[src/rtl/riscv_mem_port_arbiter.sv]
`default_nettype none
// ============================================================================
// Module   : riscv_mem_port_arbiter
// Purpose  : Shares one external memory port between the IF and MEM stages.
//            One outstanding transaction. Each response is returned to the
//            requester that owns it. Stall signals are driven back to the
//            pipeline. Fetch responses killed by a flush are dropped.
// Revision : 1.0 - initial release
//
// Ports
//   clk                    system clock, rising edge
//   start                  asynchronous active-low reset (0 = reset, 1 = run)
//   i_req/i_addr/i_kill    fetch request, fetch address, flush pulse
//   i_rvalid/i_rdata       fetch response pulse and data
//   d_req/d_we/d_addr/
//   d_wdata/d_wstrb        data request and its fields
//   d_done/d_rdata         data completion pulse and load data
//   if_stall/mem_stall     pipeline stalls
//   mem_req/mem_we/mem_addr/mem_wdata/mem_wstrb/mem_gnt   memory request side
//   mem_rvalid/mem_rdata   memory response side
//
// Optional feature macro: ARB_ROUND_ROBIN_EN
//   Defined   : a last-owner register breaks IDLE ties in favour of the
//               requester that did not own the last completed transaction.
//   Undefined : data always wins an IDLE tie.
// ============================================================================
module riscv_mem_port_arbiter #(
  parameter int ADDR_W = 32,
  parameter int DATA_W = 32,
  parameter int STRB_W = DATA_W / 8
) (
  input  logic              clk,
  input  logic              start,
  input  logic              i_req,
  input  logic [ADDR_W-1:0] i_addr,
  input  logic              i_kill,
  output logic              i_rvalid,
  output logic [DATA_W-1:0] i_rdata,
  input  logic              d_req,
  input  logic              d_we,
  input  logic [ADDR_W-1:0] d_addr,
  input  logic [DATA_W-1:0] d_wdata,
  input  logic [STRB_W-1:0] d_wstrb,
  output logic              d_done,
  output logic [DATA_W-1:0] d_rdata,
  output logic              if_stall,
  output logic              mem_stall,
  output logic              mem_req,
  output logic              mem_we,
  output logic [ADDR_W-1:0] mem_addr,
  output logic [DATA_W-1:0] mem_wdata,
  output logic [STRB_W-1:0] mem_wstrb,
  input  logic              mem_gnt,
  input  logic              mem_rvalid,
  input  logic [DATA_W-1:0] mem_rdata
);

  typedef enum logic [2:0] {
    S_IDLE  = 3'd0,
    S_I_REQ = 3'd1,
    S_I_RSP = 3'd2,
    S_D_REQ = 3'd3,
    S_D_RSP = 3'd4
  } state_t;

  state_t            r_state;
  state_t            w_state_nxt;
  logic              r_drop;
  logic              w_drop_nxt;
  logic              w_cap_i;
  logic              w_cap_d;
  logic              w_i_ok;
  logic              w_d_win;
  logic              w_i_win;

  logic              r_we;
  logic [ADDR_W-1:0] r_addr;
  logic [DATA_W-1:0] r_wdata;
  logic [STRB_W-1:0] r_wstrb;

  // A fetch presented together with a kill carries a stale PC, so it is
  // never eligible for arbitration.
  assign w_i_ok = i_req & ~i_kill;

`ifdef ARB_ROUND_ROBIN_EN
  // 1 = data owned the last completed transaction, 0 = fetch.
  logic r_last_data;

  always_ff @(posedge clk or negedge start) begin
    if (!start) begin
      r_last_data <= 1'b0;
    end else if (mem_rvalid && (r_state == S_I_RSP)) begin
      r_last_data <= 1'b0;
    end else if (mem_rvalid && (r_state == S_D_RSP)) begin
      r_last_data <= 1'b1;
    end
  end

  assign w_d_win = d_req & (~w_i_ok | ~r_last_data);
`else
  assign w_d_win = d_req;
`endif

  assign w_i_win = w_i_ok & ~w_d_win;

  always_ff @(posedge clk or negedge start) begin
    if (!start) begin
      r_state <= S_IDLE;
      r_drop  <= 1'b0;
    end else begin
      r_state <= w_state_nxt;
      r_drop  <= w_drop_nxt;
    end
  end

  always_comb begin
    w_state_nxt = r_state;
    w_drop_nxt  = r_drop;
    w_cap_i     = 1'b0;
    w_cap_d     = 1'b0;
    case (r_state)
      S_IDLE: begin
        if (w_d_win) begin
          w_state_nxt = S_D_REQ;
          w_cap_d     = 1'b1;
        end else if (w_i_win) begin
          w_state_nxt = S_I_REQ;
          w_cap_i     = 1'b1;
        end
      end
      S_I_REQ: begin
        if (i_kill)  w_drop_nxt  = 1'b1;
        if (mem_gnt) w_state_nxt = S_I_RSP;
      end
      S_I_RSP: begin
        // The bus transaction always finishes; drop only suppresses the pulse.
        if (mem_rvalid) begin
          w_state_nxt = S_IDLE;
          w_drop_nxt  = 1'b0;
        end else if (i_kill) begin
          w_drop_nxt  = 1'b1;
        end
      end
      S_D_REQ: begin
        if (mem_gnt) w_state_nxt = S_D_RSP;
      end
      S_D_RSP: begin
        if (mem_rvalid) w_state_nxt = S_IDLE;
      end
      default: begin
        w_state_nxt = S_IDLE;
        w_drop_nxt  = 1'b0;
      end
    endcase
  end

  // Request fields are latched on the arbitration edge so mem_* stays stable
  // for the whole request phase regardless of what the requester does.
  always_ff @(posedge clk or negedge start) begin
    if (!start) begin
      r_we    <= 1'b0;
      r_addr  <= '0;
      r_wdata <= '0;
      r_wstrb <= '0;
    end else if (w_cap_d) begin
      r_we    <= d_we;
      r_addr  <= d_addr;
      r_wdata <= d_wdata;
      r_wstrb <= d_wstrb;
    end else if (w_cap_i) begin
      r_we    <= 1'b0;
      r_addr  <= i_addr;
      r_wdata <= '0;
      r_wstrb <= '0;
    end
  end

  assign mem_req   = (r_state == S_I_REQ) || (r_state == S_D_REQ);
  assign mem_we    = r_we;
  assign mem_addr  = r_addr;
  assign mem_wdata = r_wdata;
  assign mem_wstrb = r_wstrb;

  // A kill coinciding with rvalid discards that same response.
  assign i_rvalid  = (r_state == S_I_RSP) & mem_rvalid & ~r_drop & ~i_kill;
  assign i_rdata   = mem_rdata;
  assign d_done    = (r_state == S_D_RSP) & mem_rvalid;
  assign d_rdata   = mem_rdata;

  assign if_stall  = i_req & ~i_rvalid;
  assign mem_stall = d_req & ~d_done;

`ifndef SYNTHESIS
  // Requesters must hold req until their response. A killed fetch may let go.
  always_ff @(posedge clk) begin
    if (start) begin
      if ((r_state == S_D_REQ) || (r_state == S_D_RSP)) begin
        assert (d_req);
      end
      if (((r_state == S_I_REQ) || (r_state == S_I_RSP)) && !r_drop && !i_kill) begin
        assert (i_req);
      end
    end
  end
`endif

endmodule
`default_nettype wire

[config.mk]
export PLATFORM = asap7
export DESIGN_NAME = riscv_mem_port_arbiter
export DESIGN_NICKNAME = d
export VERILOG_FILES = /design/src/rtl/riscv_mem_port_arbiter.sv
export SDC_FILE = /design/constraint.sdc
export NUM_CORES = 1
export LEC_CHECK = 0
export ABC_AREA = 1
export ABC_CLOCK_PERIOD_IN_PS = 488
export BUFFER_PORTS_ARGS = -buffer_cell BUFx4_ASAP7_75t_R
export CORE_MARGIN = 1
export CORE_UTILIZATION = 25
export CORNER = TC
export DETAILED_ROUTE_END_ITERATION = 10
export PLACE_DENSITY_LB_ADDON = 0.3
export SLEW_MARGIN = 20
export SYNTH_ARGS = -nofsm -noshare
export SYNTH_HDL_FRONTEND = slang
export SYNTH_SLANG_ARGS = --single-unit
[constraint.sdc]
# times in ps, capacitances in fF
create_clock -name clk -period 488 [get_ports clk]
set_input_delay 24.4 -clock clk [delete_from_list [all_inputs] [get_ports clk]]
set_output_delay 24.4 -clock clk [all_outputs]
set_load 0.5 [all_outputs]
[asap7_excerpts/config.mk]
# Excerpt of asap7/config.mk
# The design's config.mk overrides what is set with ?=.
export DONT_USE_CELLS          = *x1p*_ASAP7* *xp*_ASAP7*
export DONT_USE_CELLS          += SDF* ICG*
export IO_PLACER_H             ?= M4
export IO_PLACER_V             ?= M5
export PLACE_DENSITY ?= 0.60
export MIN_ROUTING_LAYER       ?= M2
export MIN_CLK_ROUTING_LAYER   ?= M4
export MAX_ROUTING_LAYER       ?= M7
[asap7_excerpts/tech.lef]
# Excerpt of asap7/lef/asap7_tech_1x_201209.lef
LAYER M2
  TYPE ROUTING ;
  DIRECTION HORIZONTAL ;
  WIDTH 0.018 ;
  PITCH 0.045 0.036 ;
END M2
LAYER M3
  TYPE ROUTING ;
  DIRECTION VERTICAL ;
  PITCH 0.036 ;
  WIDTH 0.018 ;
END M3
LAYER M4
  TYPE ROUTING ;
  DIRECTION HORIZONTAL ;
  PITCH 0.048 ;
  WIDTH 0.024 ;
END M4
LAYER M5
  TYPE ROUTING ;
  DIRECTION VERTICAL ;
  PITCH 0.048 ;
  WIDTH 0.024 ;
END M5
LAYER M6
  TYPE ROUTING ;
  DIRECTION HORIZONTAL ;
  PITCH 0.064 ;
  WIDTH 0.032 ;
END M6
LAYER M7
  TYPE ROUTING ;
  DIRECTION VERTICAL ;
  PITCH 0.064 ;
  WIDTH 0.032 ;
  TYPE ROUTING ;
  DIRECTION VERTICAL ;
END M7
# Excerpt of asap7/lef/asap7sc7p5t_28_R_1x_220121a.lef
SITE asap7sc7p5t
  CLASS CORE ;
  SIZE 0.054 BY 0.270 ;
END asap7sc7p5t
[asap7_excerpts/setRC.tcl]
# Excerpt of asap7/setRC.tcl
# kohm/um and fF/um, for estimates until the routed wires are extracted.
set_layer_rc -layer M2 -resistance 4.62311E-02 -capacitance 1.84542E-01
set_layer_rc -layer M3 -resistance 3.63251E-02 -capacitance 1.53955E-01
set_layer_rc -layer M4 -resistance 2.03083E-02 -capacitance 1.89434E-01
set_layer_rc -layer M5 -resistance 1.93005E-02 -capacitance 1.71593E-01
set_layer_rc -layer M6 -resistance 1.18619E-02 -capacitance 1.76146E-01
set_layer_rc -layer M7 -resistance 1.25311E-02 -capacitance 1.47030E-01
set_wire_rc -signal -resistance 3.23151E-02 -capacitance 1.73323E-01
set_wire_rc -clock -resistance 5.13971E-02 -capacitance 1.44549E-01
[asap7_excerpts/cells.lib]
/* Parts of the Liberty data used for synthesis and timing (excerpt, values as in the source).
   Cells: for some kinds of gate, the type with the most instances after synthesis of run 1. It also
   covers part of the worst setup path after synthesis of run 1. Delay tables are given for some
   arcs of that path, cut to the rows and columns near its slews and loads. Of an arc's conditions,
   only those that set its delay on the path are kept. The other tables are samples, cut to their
   first index points. All files have the units and conditions of the first. Everything else is left
   out. */
/* asap7/lib/NLDM/asap7sc7p5t_INVBUF_RVT_TT_nldm_220122.lib.gz */
library (asap7sc7p5t_INVBUF_RVT_TT_nldm_211120) {
  delay_model : table_lookup;
  capacitive_load_unit (1,ff);
  leakage_power_unit : "1pW";
  time_unit : "1ps";
  voltage_unit : "1V";
  nom_temperature : 25;
  nom_voltage : 0.7;
  operating_conditions (PVT_0P7V_25C) {
    process : 1;
    temperature : 25;
    voltage : 0.7;
  }
  lu_table_template (delay_template_7x7_x1) {
    variable_1 : input_net_transition;
    variable_2 : total_output_net_capacitance;
  }
  power_lut_template (power_template_7x7_x1) {
    variable_1 : input_transition_time;
    variable_2 : total_output_net_capacitance;
  }
  cell (BUFx2_ASAP7_75t_R) {
    area : 0.0729;
    leakage_power () {
      value : 136.426;
    }
    pin (Y) {
      direction : output;
      function : "A";
      internal_power () {
        related_pin : "A";
        rise_power (power_template_7x7_x1) {
          index_1 ("5, 10");
          index_2 ("1.44, 2.88, 5.76");
          values ( \
            "0.173793, 0.182104, 0.189609", \
            "0.170148, 0.177769, 0.186268" \
          );
        }
      }
    }
    pin (A) {
      direction : input;
      capacitance : 0.534279;
      rise_capacitance : 0.534279;
      fall_capacitance : 0.53423;
    }
  }
  cell (BUFx3_ASAP7_75t_R) {
    area : 0.08748;
    pin (Y) {
      direction : output;
      function : "A";
      timing () {
        related_pin : "A";
        timing_sense : positive_unate;
        timing_type : combinational;
        cell_rise (delay_template_7x7_x1) {
          index_1 ("10, 20");
          index_2 ("5.76, 11.52");
          values ( \
            "23.7218, 31.6066", \
            "26.961, 34.7612" \
          );
        }
      }
    }
    pin (A) {
      direction : input;
      capacitance : 0.62959;
      rise_capacitance : 0.62959;
      fall_capacitance : 0.629566;
    }
  }
  cell (BUFx6f_ASAP7_75t_R) {
    area : 0.1458;
    pin (Y) {
      direction : output;
      function : "A";
      timing () {
        related_pin : "A";
        timing_sense : positive_unate;
        timing_type : combinational;
        cell_rise (delay_template_7x7_x1) {
          index_1 ("10, 20, 40, 80");
          index_2 ("2.88, 5.76, 11.52, 23.04");
          values ( \
            "16.4199, 18.8364, 23.095, 31.0416", \
            "19.7255, 22.1322, 26.3731, 34.3126", \
            "24.7103, 27.1907, 31.4782, 39.4574", \
            "31.5073, 34.1041, 38.4662, 46.4557" \
          );
        }
      }
    }
    pin (A) {
      direction : input;
      capacitance : 1.20287;
      rise_capacitance : 1.20169;
      fall_capacitance : 1.20287;
    }
  }
  cell (INVx1_ASAP7_75t_R) {
    area : 0.04374;
    leakage_power () {
      value : 51.1588;
    }
    pin (Y) {
      direction : output;
      function : "!A";
    }
    pin (A) {
      direction : input;
      capacitance : 0.619928;
      rise_capacitance : 0.619928;
      fall_capacitance : 0.619647;
    }
  }
}
/* asap7/lib/NLDM/asap7sc7p5t_OA_RVT_TT_nldm_211120.lib.gz */
library (asap7sc7p5t_OA_RVT_TT_nldm_211120) {
  lu_table_template (delay_template_7x7_x1) {
    variable_1 : input_net_transition;
    variable_2 : total_output_net_capacitance;
  }
  cell (OAI21x1_ASAP7_75t_R) {
    area : 0.11664;
    pin (Y) {
      direction : output;
      function : "(!A1 * !A2) + (!B)";
      timing () {
        related_pin : "B";
        timing_sense : negative_unate;
        timing_type : combinational;
        when : "(!A1 * A2)";
        cell_rise (delay_template_7x7_x1) {
          index_1 ("10, 20");
          index_2 ("0.72, 1.44");
          values ( \
            "7.60253, 9.22537", \
            "10.0604, 12.2765" \
          );
        }
      }
    }
    pin (A1) {
      direction : input;
      capacitance : 1.1124;
      rise_capacitance : 1.1124;
      fall_capacitance : 1.09705;
    }
    pin (A2) {
      direction : input;
      capacitance : 0.952497;
      rise_capacitance : 0.952497;
      fall_capacitance : 0.952422;
    }
    pin (B) {
      direction : input;
      capacitance : 1.25069;
      rise_capacitance : 1.24855;
      fall_capacitance : 1.25069;
    }
  }
}
/* asap7/lib/NLDM/asap7sc7p5t_SEQ_RVT_TT_nldm_220123.lib */
library (asap7sc7p5t_SEQ_RVT_TT_nldm_220123) {
  lu_table_template (delay_template_7x7) {
    variable_1 : input_net_transition;
    variable_2 : total_output_net_capacitance;
  }
  power_lut_template (passive_power_template_7x1) {
    variable_1 : input_transition_time;
  }
  cell (DFFASRHQNx1_ASAP7_75t_R) {
    area : 0.37908;
    leakage_power () {
      value : 288.555;
    }
    pin (QN) {
      direction : output;
      function : "IQN";
      timing () {
        related_pin : "CLK";
        timing_sense : non_unate;
        timing_type : rising_edge;
        cell_fall (delay_template_7x7) {
          index_1 ("5, 10, 20");
          index_2 ("2.88, 5.76, 11.52");
          values ( \
            "67.2161, 80.6453, 102.26", \
            "68.9454, 82.3745, 103.994", \
            "72.3062, 85.7377, 107.359" \
          );
        }
      }
    }
    pin (CLK) {
      direction : input;
      capacitance : 0.462899;
      rise_capacitance : 0.462899;
      fall_capacitance : 0.461096;
      internal_power () {
        when : "(!D * !RESETN * !SETN * !QN)";
        rise_power (passive_power_template_7x1) {
          index_1 ("5, 10");
          values ( \
            "0.267014, 0.264108" \
          );
        }
      }
    }
    pin (D) {
      direction : input;
      capacitance : 0.561679;
      rise_capacitance : 0.561679;
      fall_capacitance : 0.558755;
    }
    pin (RESETN) {
      direction : input;
      capacitance : 0.73979;
      rise_capacitance : 0.73979;
      fall_capacitance : 0.737324;
    }
    pin (SETN) {
      direction : input;
      capacitance : 1.07945;
      rise_capacitance : 1.07724;
      fall_capacitance : 1.07945;
    }
    ff (IQN,IQNN) {
      clear : "!SETN";
      clocked_on : "CLK";
      next_state : "!D";
      preset : "!RESETN";
    }
  }
}
/* asap7/lib/NLDM/asap7sc7p5t_SIMPLE_RVT_TT_nldm_211120.lib.gz */
library (asap7sc7p5t_SIMPLE_RVT_TT_nldm_211120) {
  lu_table_template (delay_template_7x7_x1) {
    variable_1 : input_net_transition;
    variable_2 : total_output_net_capacitance;
  }
  cell (NAND2x2_ASAP7_75t_R) {
    area : 0.1458;
    pin (Y) {
      direction : output;
      function : "(!A) + (!B)";
      timing () {
        related_pin : "B";
        timing_sense : negative_unate;
        timing_type : combinational;
        cell_rise (delay_template_7x7_x1) {
          index_1 ("5, 10, 20, 40, 80");
          index_2 ("1.44, 2.88, 5.76");
          values ( \
            "8.55846, 11.6375, 17.5814", \
            "10.295, 13.3457, 19.2224", \
            "13.4508, 16.9193, 22.8014", \
            "17.9853, 22.6464, 30.0821", \
            "24.4276, 30.8978, 40.9095" \
          );
        }
      }
    }
    pin (A) {
      direction : input;
      capacitance : 1.92205;
      rise_capacitance : 1.92205;
      fall_capacitance : 1.84754;
    }
    pin (B) {
      direction : input;
      capacitance : 2.03952;
      rise_capacitance : 2.03814;
      fall_capacitance : 2.03952;
    }
  }
  cell (NOR2x2_ASAP7_75t_R) {
    area : 0.1458;
    pin (Y) {
      direction : output;
      function : "(!A * !B)";
      timing () {
        related_pin : "B";
        timing_sense : negative_unate;
        timing_type : combinational;
        cell_fall (delay_template_7x7_x1) {
          index_1 ("10, 20, 40");
          index_2 ("2.88, 5.76, 11.52");
          values ( \
            "11.6296, 16.5004, 25.9813", \
            "14.945, 20.0166, 29.4381", \
            "19.7415, 26.3428, 36.6075" \
          );
        }
      }
    }
    pin (A) {
      direction : input;
      capacitance : 1.93079;
      rise_capacitance : 1.86264;
      fall_capacitance : 1.93079;
    }
    pin (B) {
      direction : input;
      capacitance : 2.05083;
      rise_capacitance : 2.05083;
      fall_capacitance : 2.04352;
    }
  }
}
### Word-level counts from Yosys, hierarchy flattened

Cells that the tools add are included.

* logic and storage cells: 55
* latch bits: 0
* memories: 0
* RAM bits: 0
* register bits after elaboration: 73
* bits in read-only memories: 0

* multiplexer cells: 22
* add/subtract/negate cells: 0
* equal/unequal tests: 8
* bitwise operators: 13
* order comparisons: 0
* reduce and logical (&&, ||, !) cells: 6
* $mul: 0
* divide/modulo/power cells: 0
* shift-type cells: 0

Operator list (count)
* 32-bit 2-to-1 mux: 4
* 3-bit 2-to-1 mux: 5
* 3-bit case mux with 4 select lines: 1
* 1-bit 2-to-1 mux: 9
* 1-bit AND: 8
* 4-bit 2-to-1 mux: 2
* 3-bit by 2-bit equality test with 1-bit output (second input constant): 2
* 1-bit inverter: 5
* 2-bit != test (second input constant): 2
* 4-bit AND reduction: 1
* 3-bit by 1-bit equality test with 1-bit output (second input constant): 1
* 3-bit equality test (second input constant): 1
* 3-bit zero test: 1
* 3-bit != test (second input constant): 1
* 1-bit case mux with 3 select lines: 1
* 3-bit OR reduction: 1
* 2-bit by 1-bit != test with 1-bit output (second input constant): 1
* 2-bit nonzero test: 1
* 2-bit OR reduction: 1
* 1-bit logical OR: 1

### Logic depth before layout (Yosys ltp)

Gate-level depths: netlist of run 1.

* word-level depth: 8
* depth in mapped cells: 8
* gate-level depth less buffers: 6

### Worst setup path after synthesis of run 1

Ideal clock, no wire load.

* path type: register to register
* start point: register r_state[1]
* end point: register r_addr[30] (netlist: mem_addr[30])
* buffers on the path: 2
* stages on the path, launching flop included: 8
* arrival time: 219.3 ps
* setup time: 23.7 ps
* setup slack: 245.0 ps
* cell sequence: DFFASRHQNx1 -> NAND2x2 -> NOR2x2 -> NAND2x2 -> BUFx6f -> BUFx3 -> NAND2x1 -> OAI21x1

* longest elaborated chain between the ends: 3

RTL lines
* start: declaration: line 66 `state_t r_state;`
* start signal: assignment: line 111 `r_state <= w_state_nxt;`
* 3-bit zero test *: line 121 `case (r_state)`
* 1-bit 2-to-1 mux: line 121
* 32-bit 2-to-1 mux or 2-bit nonzero test (tied branches)
* end signal: assignment: line 167 `r_addr <= d_addr;`
* end signal: assignment: line 172 `r_addr <= i_addr;`
* end: declaration: line 77 `logic [ADDR_W-1:0] r_addr;`

Every way passes the cells marked *; elsewhere a longest branch is shown, timed or not.
A chain may end at the register's enable or synchronous reset.

### Final worst setup path of run 1

* start point: register r_state[0]
* end point: register r_addr[30] (netlist: mem_addr[30])

Same word-level chain as after synthesis.

### Use of the excerpt's cells after synthesis of run 1

Cells by type
* INVx1: count 108, total area 4.724 um2
* BUFx2: count 74, total area 5.395 um2
* DFFASRHQNx1: count 73, total area 27.673 um2
* OAI21x1: count 38, total area 4.432 um2
* BUFx6f: count 6, total area 0.875 um2
* BUFx3: count 5, total area 0.437 um2
* NAND2x2: count 2, total area 0.292 um2
* NOR2x2: count 2, total area 0.292 um2
* other types (16): count 162, total area 16.927 um2
* total: count 470, total area 61.046 um2

### Slew, load and delay along the worst setup path after synthesis of run 1

Ideal clock, no wire load.

* path type: register to register
* launch clock arrival: 0.0 ps

Arcs
* DFFASRHQNx1: pins CLK->QN, edge in and out rise->fall, input transition 0.0 ps, load capacitance 6.90 fF, arc delay 83.2 ps
* NAND2x2: pins B->Y, edge in and out fall->rise, input transition 63.5 ps, load capacitance 3.64 fF, arc delay 29.8 ps
* NOR2x2: pins B->Y, edge in and out rise->fall, input transition 33.1 ps, load capacitance 3.15 fF, arc delay 18.7 ps
* NAND2x2: pins B->Y, edge in and out fall->rise, input transition 19.4 ps, load capacitance 2.27 fF, arc delay 15.2 ps
* BUFx6f: pins A->Y, edge in and out rise->rise, input transition 21.1 ps, load capacitance 8.45 fF, arc delay 24.4 ps
* BUFx3: pins A->Y, edge in and out rise->rise, input transition 16.8 ps, load capacitance 6.35 fF, arc delay 26.7 ps
* NAND2x1: pins B->Y, edge in and out rise->fall, input transition 22.7 ps, load capacitance 1.25 fF, arc delay 12.8 ps
* OAI21x1: pins B->Y, edge in and out fall->rise, input transition 14.8 ps, load capacitance 0.56 fF, arc delay 8.4 ps

* arrival time: 219.3 ps
* data required time: 464.3 ps
* setup slack: 245.0 ps

==> run summary, run 1 <==
status -> finished, final reports clean
Slew HR -> 0.382
largest cells by area after synthesis -> DFFASRHQNx1 (45%), AO22x2 (8.8%), BUFx2 (8.8%)
CTS Sinks -> 73
first-pass GRT wire length -> 2370 um
M4 WL -> 167 um
Final period util -> 0.783
TNS Setup -> 0 ps
Setup crit start kind -> flop
via count -> 5024
Yosys Warn Count -> 1
fillers -> 1189
DIE AREA -> 311 um^2
GRT Util Overall -> 0.0597
peak supply drop -> 0.00268 V
Leakage -> 66.8 nW
Antenna Violating Nets Remaining -> 0
H-tree depth -> 3
Yosys top cell by area -> DFFASRHQNx1
Ant. Diodes -> 0
synthesized instance count -> 470
unrepaired setup endpoints after global routing -> false
required time worst endpoint -> 533 ps
Setup Viol. Count Final -> 0
final WL -> 1500 um
DRC errors left -> 0
worst-path fanout max -> 53
initial core utilization -> 0.255
drt wl/cell -> 1.64 um
Via-to-Cell Ratio -> 5.49
worst-margin pin slew -> 198 ps
Critical Path End Type -> flop
Routed M2 length -> 559 um
crit path time final -> 382 ps
Clock Skews -> 4.17 ps
core area -> 239 um^2
DR pass1 iterations -> 3
largest net degree at the start of global routing -> 74
HPWL Detailed -> 1020 um
WS Path Type -> reg2reg
Worst-Skew Late Latency -> 63 ps
layout cell share with drive strength beyond 1 -> 0.489
final count of pins violating max slew -> 0
TritonCTS buffer count -> 9
Critical Path Max Stage Delay -> 103 ps
Reg clk slew, reported paths -> 24 ps
FP Rows -> 57
CP max-delay cell -> DFFASRHQNx1
CTS tree -> done
Final Hold Vio Count -> 0
Resize count post-CTS -> 0
pwr/cell area -> 11200 nW/um^2
Nets -> 937
Yosys top cell area share -> 0.453
Layout area overhead -> 50.5%
fmax -> 2.62 GHz
io pins -> 278
die height -> 17.6 um
Routed M3 length -> 663 um
post-synth cell types -> 24
sequential element share of the synthesized area -> 0.453
GP Congestion -> 0.531
Root Buffer -> BUFx4
Synth Cell Area -> 61.0 um^2
final core occ -> 0.384
syn_area_per_cell -> 0.130 um^2
Buffers on Ports -> 181
register bit total from synthesis -> 73
MaxCap Viol Count -> 0
maximum clock path buffer count -> 2
vias in the first global route -> 4967
worst path cell trace -> NAND2x2, NOR2x2, NAND2x2, BUFx10, NAND2x1, OAI21x1, BUFx2
crit path DAT -> 428 ps
total grt overflow -> 0
Initial DRC Count -> 98
die extent in x -> 17.6 um
worst min-delay path class -> in2reg
CP most frequent cell -> NAND2x2
where the power goes:
group / internal, mW / leakage [nW] / total, mW / switching (mW)
sequential: 0.285 / 12.2 / 0.318 / 0.0332
combinational: 0.324 / 52.7 / 0.592 / 0.268
clock: 0.0521 / 1.98 / 0.118 / 0.0659
synthesized netlist by cell type, drive strengths merged:
cell,instances
AOI211,1
BUF,87
AND3,1
OAI21,38
NOR2,39
INV,110
AOI21,2
NOR3,1
NAND2,41
AO21,33
AND2,2
AOI22,1
DFFASRHQN,73
TIEHI,1
AO22,37
NAND3,3
flip-flops by register name, indices dropped and copies added (netlist names):
register / flops
mem_addr: 32
mem_wdata: 32
mem_wstrb: 4
r_state: 3
mem_we: 1
r_drop: 1
cell families after synthesis:
family,after synthesis,synth area share
buf+inv,197,0.193
simple gates,87,0.135
other cells,1,0.000717
compound gates,112,0.217
flops,73,0.453
routing by layer:
metal	vias up	share of wire	global-route usage
M2	2596	0.37	0.127
M3	282	0.44	0.110
M1	1950	-	-
M6	0	0.0027	0.00307
M7	-	0	0
M5	35	0.072	0.0259
M4	161	0.11	0.0311
path summary, 6_finish.rpt:
path | startpoint | slack (ps) | to | cells after the start
worst max-delay path | r_state[0] | 106 | mem_addr[30] | 7
worst min-delay path | i_kill | 4 | r_drop | 4
min in group asynchronous | start | 5 | mem_wdata[28] | 2
worst max register to register | r_state[0] | 106 | mem_addr[30] | 7
max in group asynchronous | start | 431 | mem_addr[7] | 2
worst min register to register | mem_wdata[20] | 67 | mem_wdata[20] | 2
cell usage in the layout (no fill, tap or decap):
| cell | n |
|---|---|
| BUFx4 | 190 |
| BUFx2 | 147 |
| INVx1 | 108 |
| DFFASRHQNx1 | 73 |
| TIEHIx1 | 73 |
| NAND2x1 | 39 |
| OAI21x1 | 38 |
| NOR2x1 | 37 |
| AO22x2 | 37 |
| AO21x1 | 33 |
| INVx3 | 3 |
| AND2x2 | 2 |
| NAND2x2 | 2 |
| NOR2x2 | 2 |
| NAND3x1 | 2 |
| AOI21x1 | 2 |
| BUFx10 | 2 |
| INVx4 | 2 |
| BUFx6f | 2 |
| AND3x1 | 1 |
| INVx2 | 1 |
| NAND3x2 | 1 |
| NOR3x1 | 1 |
| AOI211x1 | 1 |
| AOI22x1 | 1 |
| BUFx8 | 1 |
worst max-delay path: cells and delay by family, from the launching register on:
family,cells,cell delay (ps)
compound gates,1,12
buf+inv,2,72
flops,1,103
simple gates,4,142
layout make-up:
class / count / area (um^2) / share of cell area
tap: 114 / 3.32 / 0.0362
sequential: 73 / 27.7 / 0.301
clock inverter: 4 / 0.321 / 0.00349
multi-input combinational: 199 / 21.5 / 0.234
timing repair buffer: 331 / 29.7 / 0.323
clock buffer: 11 / 1.30 / 0.0141
inverter: 110 / 4.86 / 0.0528
tie: 73 / 3.19 / 0.0348
stage by stage:
step                hold slack [ps]  std cells  worst slack (ps)  total power, mW  cell area [um^2]
finish                         3.74        915               106             1.03              91.9
global route                 0.0152        915              97.2             1.08              91.9
CTS                          0.0251        904               125             1.04              91.1
detailed placement             48.8        753               143            0.856              79.5
global placement               48.8        753               146            0.856              79.5
floorplan                      3.24        542               245            0.685              64.2
timing repair:
action | 4_1_cts | 5_1_grt
setup endpoints to repair | 0 | 0
hold endpoints to repair | 102 | 11
setup buffers | 0 | 0
hold buffers | 136 | 11
(Power assumes the default switching activity.)
==> inputs of run 2 (changes only) <==
Settings changed: ABC_AREA 1 to 0, ABC_CLOCK_PERIOD_IN_PS 488 to 381.
Clock period 488 ps to 381 ps, I/O delays scaled along.
==> run summary, run 2 <==
status -> finished, final reports clean (unchanged)
initial core utilization -> 0.254 (was 0.255)
worst min-delay path class -> in2async (was in2reg)
Critical Path End Type -> flop (unchanged)
unrepaired setup endpoints after global routing -> false (unchanged)
Resize count post-CTS -> 0 (unchanged)
Yosys Warn Count -> 1 (unchanged)
vias in the first global route -> 4728 (was 4967)
Ant. Diodes -> 0 (unchanged)
Final period util -> 0.832 (was 0.783)
Slew HR -> 0.420 (was 0.382)
largest cells by area after synthesis -> DFFASRHQNx1 (49%), BUFx2 (11%), OA22x2 (8.6%) (was DFFASRHQNx1 (45%), AO22x2 (8.8%), BUFx2 (8.8%))
simple-gate share of the synthesized area -> 0.0790 (was 0.135)
Post-synth ARST share -> 1.00 (unchanged)
commonest non-fill, non-tap cell in the layout -> BUFx4 (unchanged)
Setup crit start kind -> flop (unchanged)
Min Hold Slack -> 1.04 ps (was 3.74 ps)
M2 usage -> 0.125 (was 0.127)
required time worst endpoint -> 427 ps (was 533 ps)
Root Buffer -> BUFx4 (unchanged)
Nets -> 797 (was 937)
drt wl/cell -> 1.90 um (was 1.64 um)
placed cells -> 679 (was 753)
fmax -> 3.15 GHz (was 2.62 GHz)
maximum clock path buffer count -> 2 (unchanged)
FP Rows -> 55 (was 57)
GRT Util Overall -> 0.0620 (was 0.0597)
die height -> 17.0 um (was 17.6 um)
HPWL Detailed -> 1050 um (was 1020 um)
CP max-delay cell -> DFFASRHQNx1 (unchanged)
Worst-Skew Late Latency -> 64 ps (was 63 ps)
DR pass1 iterations -> 4 (was 3)
fillers -> 1053 (was 1189)
post-CTS setup buffer count -> 0 (unchanged)
Worst Path Buf+Inv -> 1 (was 2)
worst-margin pin slew -> 186 ps (was 198 ps)
Clock Skews -> 4.37 ps (was 4.17 ps)
first-pass GRT wire length -> 2270 um (was 2370 um)
crit path time final -> 317 ps (was 382 ps)
pwr/cell area -> 14000 nW/um^2 (was 11200 nW/um^2)
worst-path fanout max -> 69 (was 53)
Reg clk slew, reported paths -> 24 ps (about the same)
Initial DRC Count -> 116 (was 98)
DIE AREA -> 288 um^2 (was 311 um^2)
WS Path Type -> reg2reg (unchanged)
Critical Path Max Stage Delay -> 93 ps (was 103 ps)
Adder-Cell Fraction of Synth Area -> 0 (unchanged)
via count -> 4704 (was 5024)
TNS Setup -> 0 ps (unchanged)
CTS Sinks -> 73 (unchanged)
Setup Viol. Count Final -> 0 (unchanged)
syn_area_per_cell -> 0.139 um^2 (was 0.130 um^2)
peak supply drop -> 0.00377 V (was 0.00268 V)
M4 Usage GRT -> 0.0285 (was 0.0311)
M3 GRT Util -> 0.120 (was 0.110)
CP top delay family -> simple AND/OR/NAND/NOR gates (unchanged)
top cells by count, synth -> BUFx2 (82), INVx1 (77), DFFASRHQNx1 (73), AO32x1 (40), AND3x1 (35) (was INVx1 (108), BUFx2 (74), DFFASRHQNx1 (73), NAND2x1 (39), OAI21x1 (38))
H-tree depth -> 3 (unchanged)
sequential element share of the synthesized area -> 0.493 (was 0.453)
Post-synth top flop -> DFFASRHQNx1 (unchanged)
TritonCTS buffer count -> 9 (unchanged)
final count of pins violating max slew -> 0 (unchanged)
cts hold-fix bufs -> 76 (was 136)
post-synthesis compound-gate area fraction -> 0.236 (was 0.217)
crit path DAT -> 363 ps (was 428 ps)
Synth Cell Area -> 56.1 um^2 (was 61.0 um^2)
top-count cell post-synth -> BUFx2 (was INVx1)
Top Usage Layer GRT -> M2 (unchanged)
Leakage -> 59.1 nW (was 66.8 nW)
final WL -> 1470 um (was 1500 um)
register bit total from synthesis -> 73 (unchanged)
synthesized instance count -> 404 (was 470)
Buffers on Ports -> 181 (unchanged)
io pins -> 278 (unchanged)
total grt overflow -> 0 (unchanged)
GP Congestion -> 0.535 (was 0.531)
post-synth cell types -> 24 (unchanged)
CP most frequent cell -> AND3x1 (was NAND2x2)
Final Hold Vio Count -> 0 (unchanged)
Yosys top cell by area -> DFFASRHQNx1 (unchanged)
Yosys top cell area share -> 0.493 (was 0.453)
Via-to-Cell Ratio -> 6.10 (was 5.49)
Antenna Violating Nets Remaining -> 0 (unchanged)
largest net degree at the start of global routing -> 74 (unchanged)
core area -> 221 um^2 (was 239 um^2)
final core occ -> 0.368 (was 0.384)
post-synthesis xor/xnor area fraction -> 0 (unchanged)
die extent in x -> 17.0 um (was 17.6 um)
layout cell share with drive strength beyond 1 -> 0.528 (was 0.489)
largest family of logic cells by synthesized area -> compound AO/OA/AOI/OAI gates (unchanged)
CTS tree -> done (unchanged)
most frequent cells in the layout -> BUFx4 (190), BUFx2 (79), INVx1 (77), DFFASRHQNx1 (73), TIEHIx1 (73) (was BUFx4 (190), BUFx2 (147), INVx1 (108), DFFASRHQNx1 (73), TIEHIx1 (73))
MaxCap Viol Count -> 0 (unchanged)
DRC errors left -> 0 (unchanged)
Cell Count, Final, Fillers Out -> 771 (was 915)
Layout area overhead -> 45.3% (was 50.5%)
worst path cell trace -> AND3x1, BUFx3, AND3x1, AO21x2 (was NAND2x2, NOR2x2, NAND2x2, BUFx10, NAND2x1, OAI21x1, BUFx2)
-- run 2: changes by cell type in the layout (fill, tap and decap cells not counted), sizes merged, moves of 33 or more --
cell	before	now
AND3	1	35
NOR2	39	2
OA22	0	33
NAND2	41	5
AO22	37	1
BUF	342	278
OAI21	38	0
AO32	0	40
INV	114	78
-- run 2: per-stage QoR --
stage	instance area [um^2]	power [mW]	worst slack (ps)
final	81.5	1.14	63.9
after global placement	74.2	0.977	79.3
after detailed placement	74.2	0.979	73.4
after floorplan	59.3	0.772	150
after CTS	81.5	1.15	59.3
after global routing	81.5	1.19	50.5
-- run 2: power breakdown --
group          internal, mW  switching, mW  leakage (nW)
sequential            0.360         0.0375          12.1
clock                0.0814         0.0786          2.21
combinational         0.344          0.240          44.7
total                 0.785          0.356          59.1
-- run 2: logic make-up after synthesis --
| family | after synthesis |
|---|---|
| buf+inv | 171 |
| compound gates | 110 |
| simple gates | 49 |
| flops | 73 |
| other cells | 1 |
-- run 2: routing by layer --
metal  routed length (um)  vias to the layer above
M7                      0                        -
M5                    105                       15
M1                      -                     1745
M4                    175                      176
M3                    665                      345
M2                    517                     2423
M6                      3                        0
-- run 2: final cells by class --
| cell class | instances | area (um^2) | share of cell area |
|---|---|---|---|
| repair buffers | 264 | 24.7 | 0.303 |
| flip-flops and latches | 73 | 27.7 | 0.339 |
| clock buffers | 14 | 1.68 | 0.0206 |
| inverters | 77 | 3.37 | 0.0413 |
| clock inverters | 1 | 0.0729 | 0.000894 |
| tie cells | 73 | 3.19 | 0.0392 |
| multi-input cells | 159 | 17.7 | 0.217 |
| well taps | 110 | 3.21 | 0.0393 |
-- run 2: path summary, 6_finish.rpt --
kind                              start             to  slack [ps]  depth (start not counted)
max                          r_state[0]    mem_addr[2]          64                          4
min                               start   mem_addr[26]           1                          2
max reg2reg                  r_state[0]    mem_addr[2]          64                          4
min reg2reg                mem_wdata[8]   mem_wdata[8]          67                          2
max in group asynchronous         start  mem_wdata[17]         332                          2
min in group clk                mem_gnt     r_state[0]           5                          4
==> inputs of run 3 (changes only) <==
Settings changed: ABC_AREA 0 to 1, ABC_CLOCK_PERIOD_IN_PS 381 to 290.
Clock period 381 ps to 290 ps, I/O delays scaled along.
==> run summary, run 3 (synthesis results as in run 1) <==
required time worst endpoint -> 337 ps (was 427 ps)
fillers -> 1226 (was 1053)
CTS tree -> done (unchanged)
drt wl/cell -> 1.63 um (was 1.90 um)
Setup crit start kind -> flop (unchanged)
fmax -> 3.59 GHz (was 3.15 GHz)
Leakage -> 71.9 nW (was 59.1 nW)
io pins -> 278 (unchanged)
Reg clk slew, reported paths -> 24 ps (about the same)
Critical Path End Type -> flop (unchanged)
maximum clock path buffer count -> 2 (unchanged)
TritonCTS buffer count -> 9 (unchanged)
worst-margin pin slew -> 195 ps (was 186 ps)
GRT Util Overall -> 0.0621 (was 0.0620)
Layout area overhead -> 57.0% (was 45.3%)
CP max-delay cell -> DFFASRHQNx1 (unchanged)
Nets -> 978 (was 797)
Final period util -> 0.959 (was 0.832)
Final Worst Setup Slack -> 11.8 ps (was 63.9 ps)
Clock Skews -> 3.45 ps (was 4.37 ps)
Antenna Violating Nets Remaining -> 0 (unchanged)
pwr/cell area -> 19000 nW/um^2 (was 14000 nW/um^2)
first-pass GRT wire length -> 2460 um (was 2270 um)
Setup Viol. Count Final -> 0 (unchanged)
vias in the first global route -> 5163 (was 4728)
Via-to-Cell Ratio -> 5.45 (was 6.10)
crit path to -> mem_addr[0] (was mem_addr[2])
Worst Setup SP -> r_state[0] (unchanged)
Worst Path Buf+Inv -> 3 (was 1)
Buffers on Ports -> 181 (unchanged)
commonest non-fill, non-tap cell in the layout -> BUFx4 (unchanged)
total power -> 1.82 mW (was 1.14 mW)
MaxCap Viol Count -> 0 (unchanged)
crit path time final -> 278 ps (was 317 ps)
reg-to-reg slack, setup -> 12 ps (was 64 ps)
unrepaired setup endpoints after global routing -> true (was false)
crit path DAT -> 325 ps (was 363 ps)
H-tree depth -> 3 (unchanged)
DR pass1 iterations -> 3 (was 4)
Slew HR -> 0.392 (was 0.420)
Cell Count, Final, Fillers Out -> 957 (was 771)
largest net degree at the start of global routing -> 74 (unchanged)
Root Buffer -> BUFx4 (unchanged)
core area -> 239 um^2 (was 221 um^2)
HPWL Detailed -> 1050 um (about the same)
WS Path Type -> reg2reg (unchanged)
Worst-Skew Late Latency -> 63 ps (was 64 ps)
worst min-delay path class -> in2reg (was in2async)
final instance area -> 95.8 um^2 (was 81.5 um^2)
DIE AREA -> 311 um^2 (was 288 um^2)
die extent in x -> 17.6 um (was 17.0 um)
Initial DRC Count -> 54 (was 116)
worst path cell trace -> BUFx3, NAND2x2, NOR2x2, NAND2x2, BUFx24, AO21x1, OAI21x1, BUFx2 (was AND3x1, BUFx3, AND3x1, AO21x2)
peak supply drop -> 0.00412 V (was 0.00377 V)
final count of pins violating max slew -> 0 (unchanged)
layout cell share with drive strength beyond 1 -> 0.516 (was 0.528)
stages on the worst setup path -> 8 (was 4)
final core occ -> 0.400 (was 0.368)
final WL -> 1560 um (was 1470 um)
TNS Setup -> 0 ps (unchanged)
die height -> 17.6 um (was 17.0 um)
Ant. Diodes -> 0 (unchanged)
DRC errors left -> 0 (unchanged)
area post-placement -> 80.4 um^2 (was 74.2 um^2)
worst r2r src -> r_state[0] (unchanged)
CTS Sinks -> 73 (unchanged)
Crit Reg-Reg Endpoint -> mem_addr[0] (was mem_addr[2])
Final Hold Vio Count -> 0 (unchanged)
initial core utilization -> 0.255 (was 0.254)
total grt overflow -> 0 (unchanged)
Critical Path Max Stage Delay -> 66 ps (was 93 ps)
pre-CTS WS -> 50.4 ps (was 73.4 ps)
most frequent cells in the layout -> BUFx4 (190), BUFx2 (177), INVx1 (108), DFFASRHQNx1 (73), TIEHIx1 (73) (was BUFx4 (190), BUFx2 (79), INVx1 (77), DFFASRHQNx1 (73), TIEHIx1 (73))
CP top delay family -> buffers and inverters (was simple AND/OR/NAND/NOR gates)
GP Congestion -> 0.524 (was 0.535)
FP Rows -> 57 (was 55)
Reg2Reg Depth -> 8 (was 4)
Min Hold Slack -> 5.30 ps (was 1.04 ps)
placed cells -> 759 (was 679)
via count -> 5216 (was 4704)
status -> finished, final reports clean (unchanged)
worst-path fanout max -> 51 (was 69)
CP most frequent cell -> NAND2x2 (was AND3x1)
run 3: changes by cell type in the layout (fill, tap and decap cells not counted), sizes merged, moves of 36 or more:
cell	previous run	this run
AO22	1	37
AO32	40	0
BUF	278	386
NAND2	5	41
NOR2	2	39
OAI21	0	38
run 3: final cells by class:
| class | count | area [um^2] | area share |
|---|---|---|---|
| inverter | 110 | 4.86 | 0.0507 |
| tap | 114 | 3.32 | 0.0347 |
| sequential | 73 | 27.7 | 0.289 |
| timing repair buffer | 372 | 33.2 | 0.346 |
| tie | 73 | 3.19 | 0.0333 |
| clock inverter | 2 | 0.160 | 0.00167 |
| multi-input combinational | 199 | 21.5 | 0.225 |
| clock buffer | 14 | 1.91 | 0.0199 |
run 3: worst min-delay path by stage:
stage / slack [ps] / from / cells past startpoint / to
after CTS: -25 / d_wdata[26] / 2 / mem_wdata[26]
after global routing: 0.7 / d_addr[8] / 5 / mem_addr[8]
final: 5 / mem_gnt / 5 / r_state[0]
after floorplan: -7 / start / 0 / mem_addr[0]
after detailed placement: 29 / mem_rdata[12] / 0 / d_rdata[12]
after global placement: 29 / mem_rdata[12] / 0 / d_rdata[12]
run 3: report_power, final:
| group | internal [mW] | total, mW | switching, mW |
|---|---|---|---|
| Clock | 0.128 | 0.239 | 0.111 |
| Combinational | 0.584 | 1.06 | 0.478 |
| Sequential | 0.479 | 0.518 | 0.0393 |
| Total | 1.19 | 1.82 | 0.629 |
run 3: tightest hold or removal path, cell delays in order:
cell	delay, ps
BUFx2	14
BUFx4	23
INVx1	8
NAND2x1	16
NAND2x1	10
run 3: timing repair:
| item | 4_1_cts | 5_1_grt |
|---|---|---|
| setup buffers | 2 | 3 |
| endpoints found under the hold margin | 146 | 82 |
| endpoints found under the setup margin | 1 | 1 |
| gates resized for setup | 0 | 2 |
| hold buffers | 157 | 20 |
run 3: metal layers:
| metal | routed length [um] | vias up | GRT usage |
|---|---|---|---|
| M1 | - | 2033 | - |
| M2 | 596 | 2685 | 0.137 |
| M3 | 700 | 301 | 0.118 |
| M4 | 148 | 159 | 0.0235 |
| M5 | 109 | 38 | 0.0261 |
| M6 | 4 | 0 | 0.00307 |
| M7 | 0 | - | 0 |
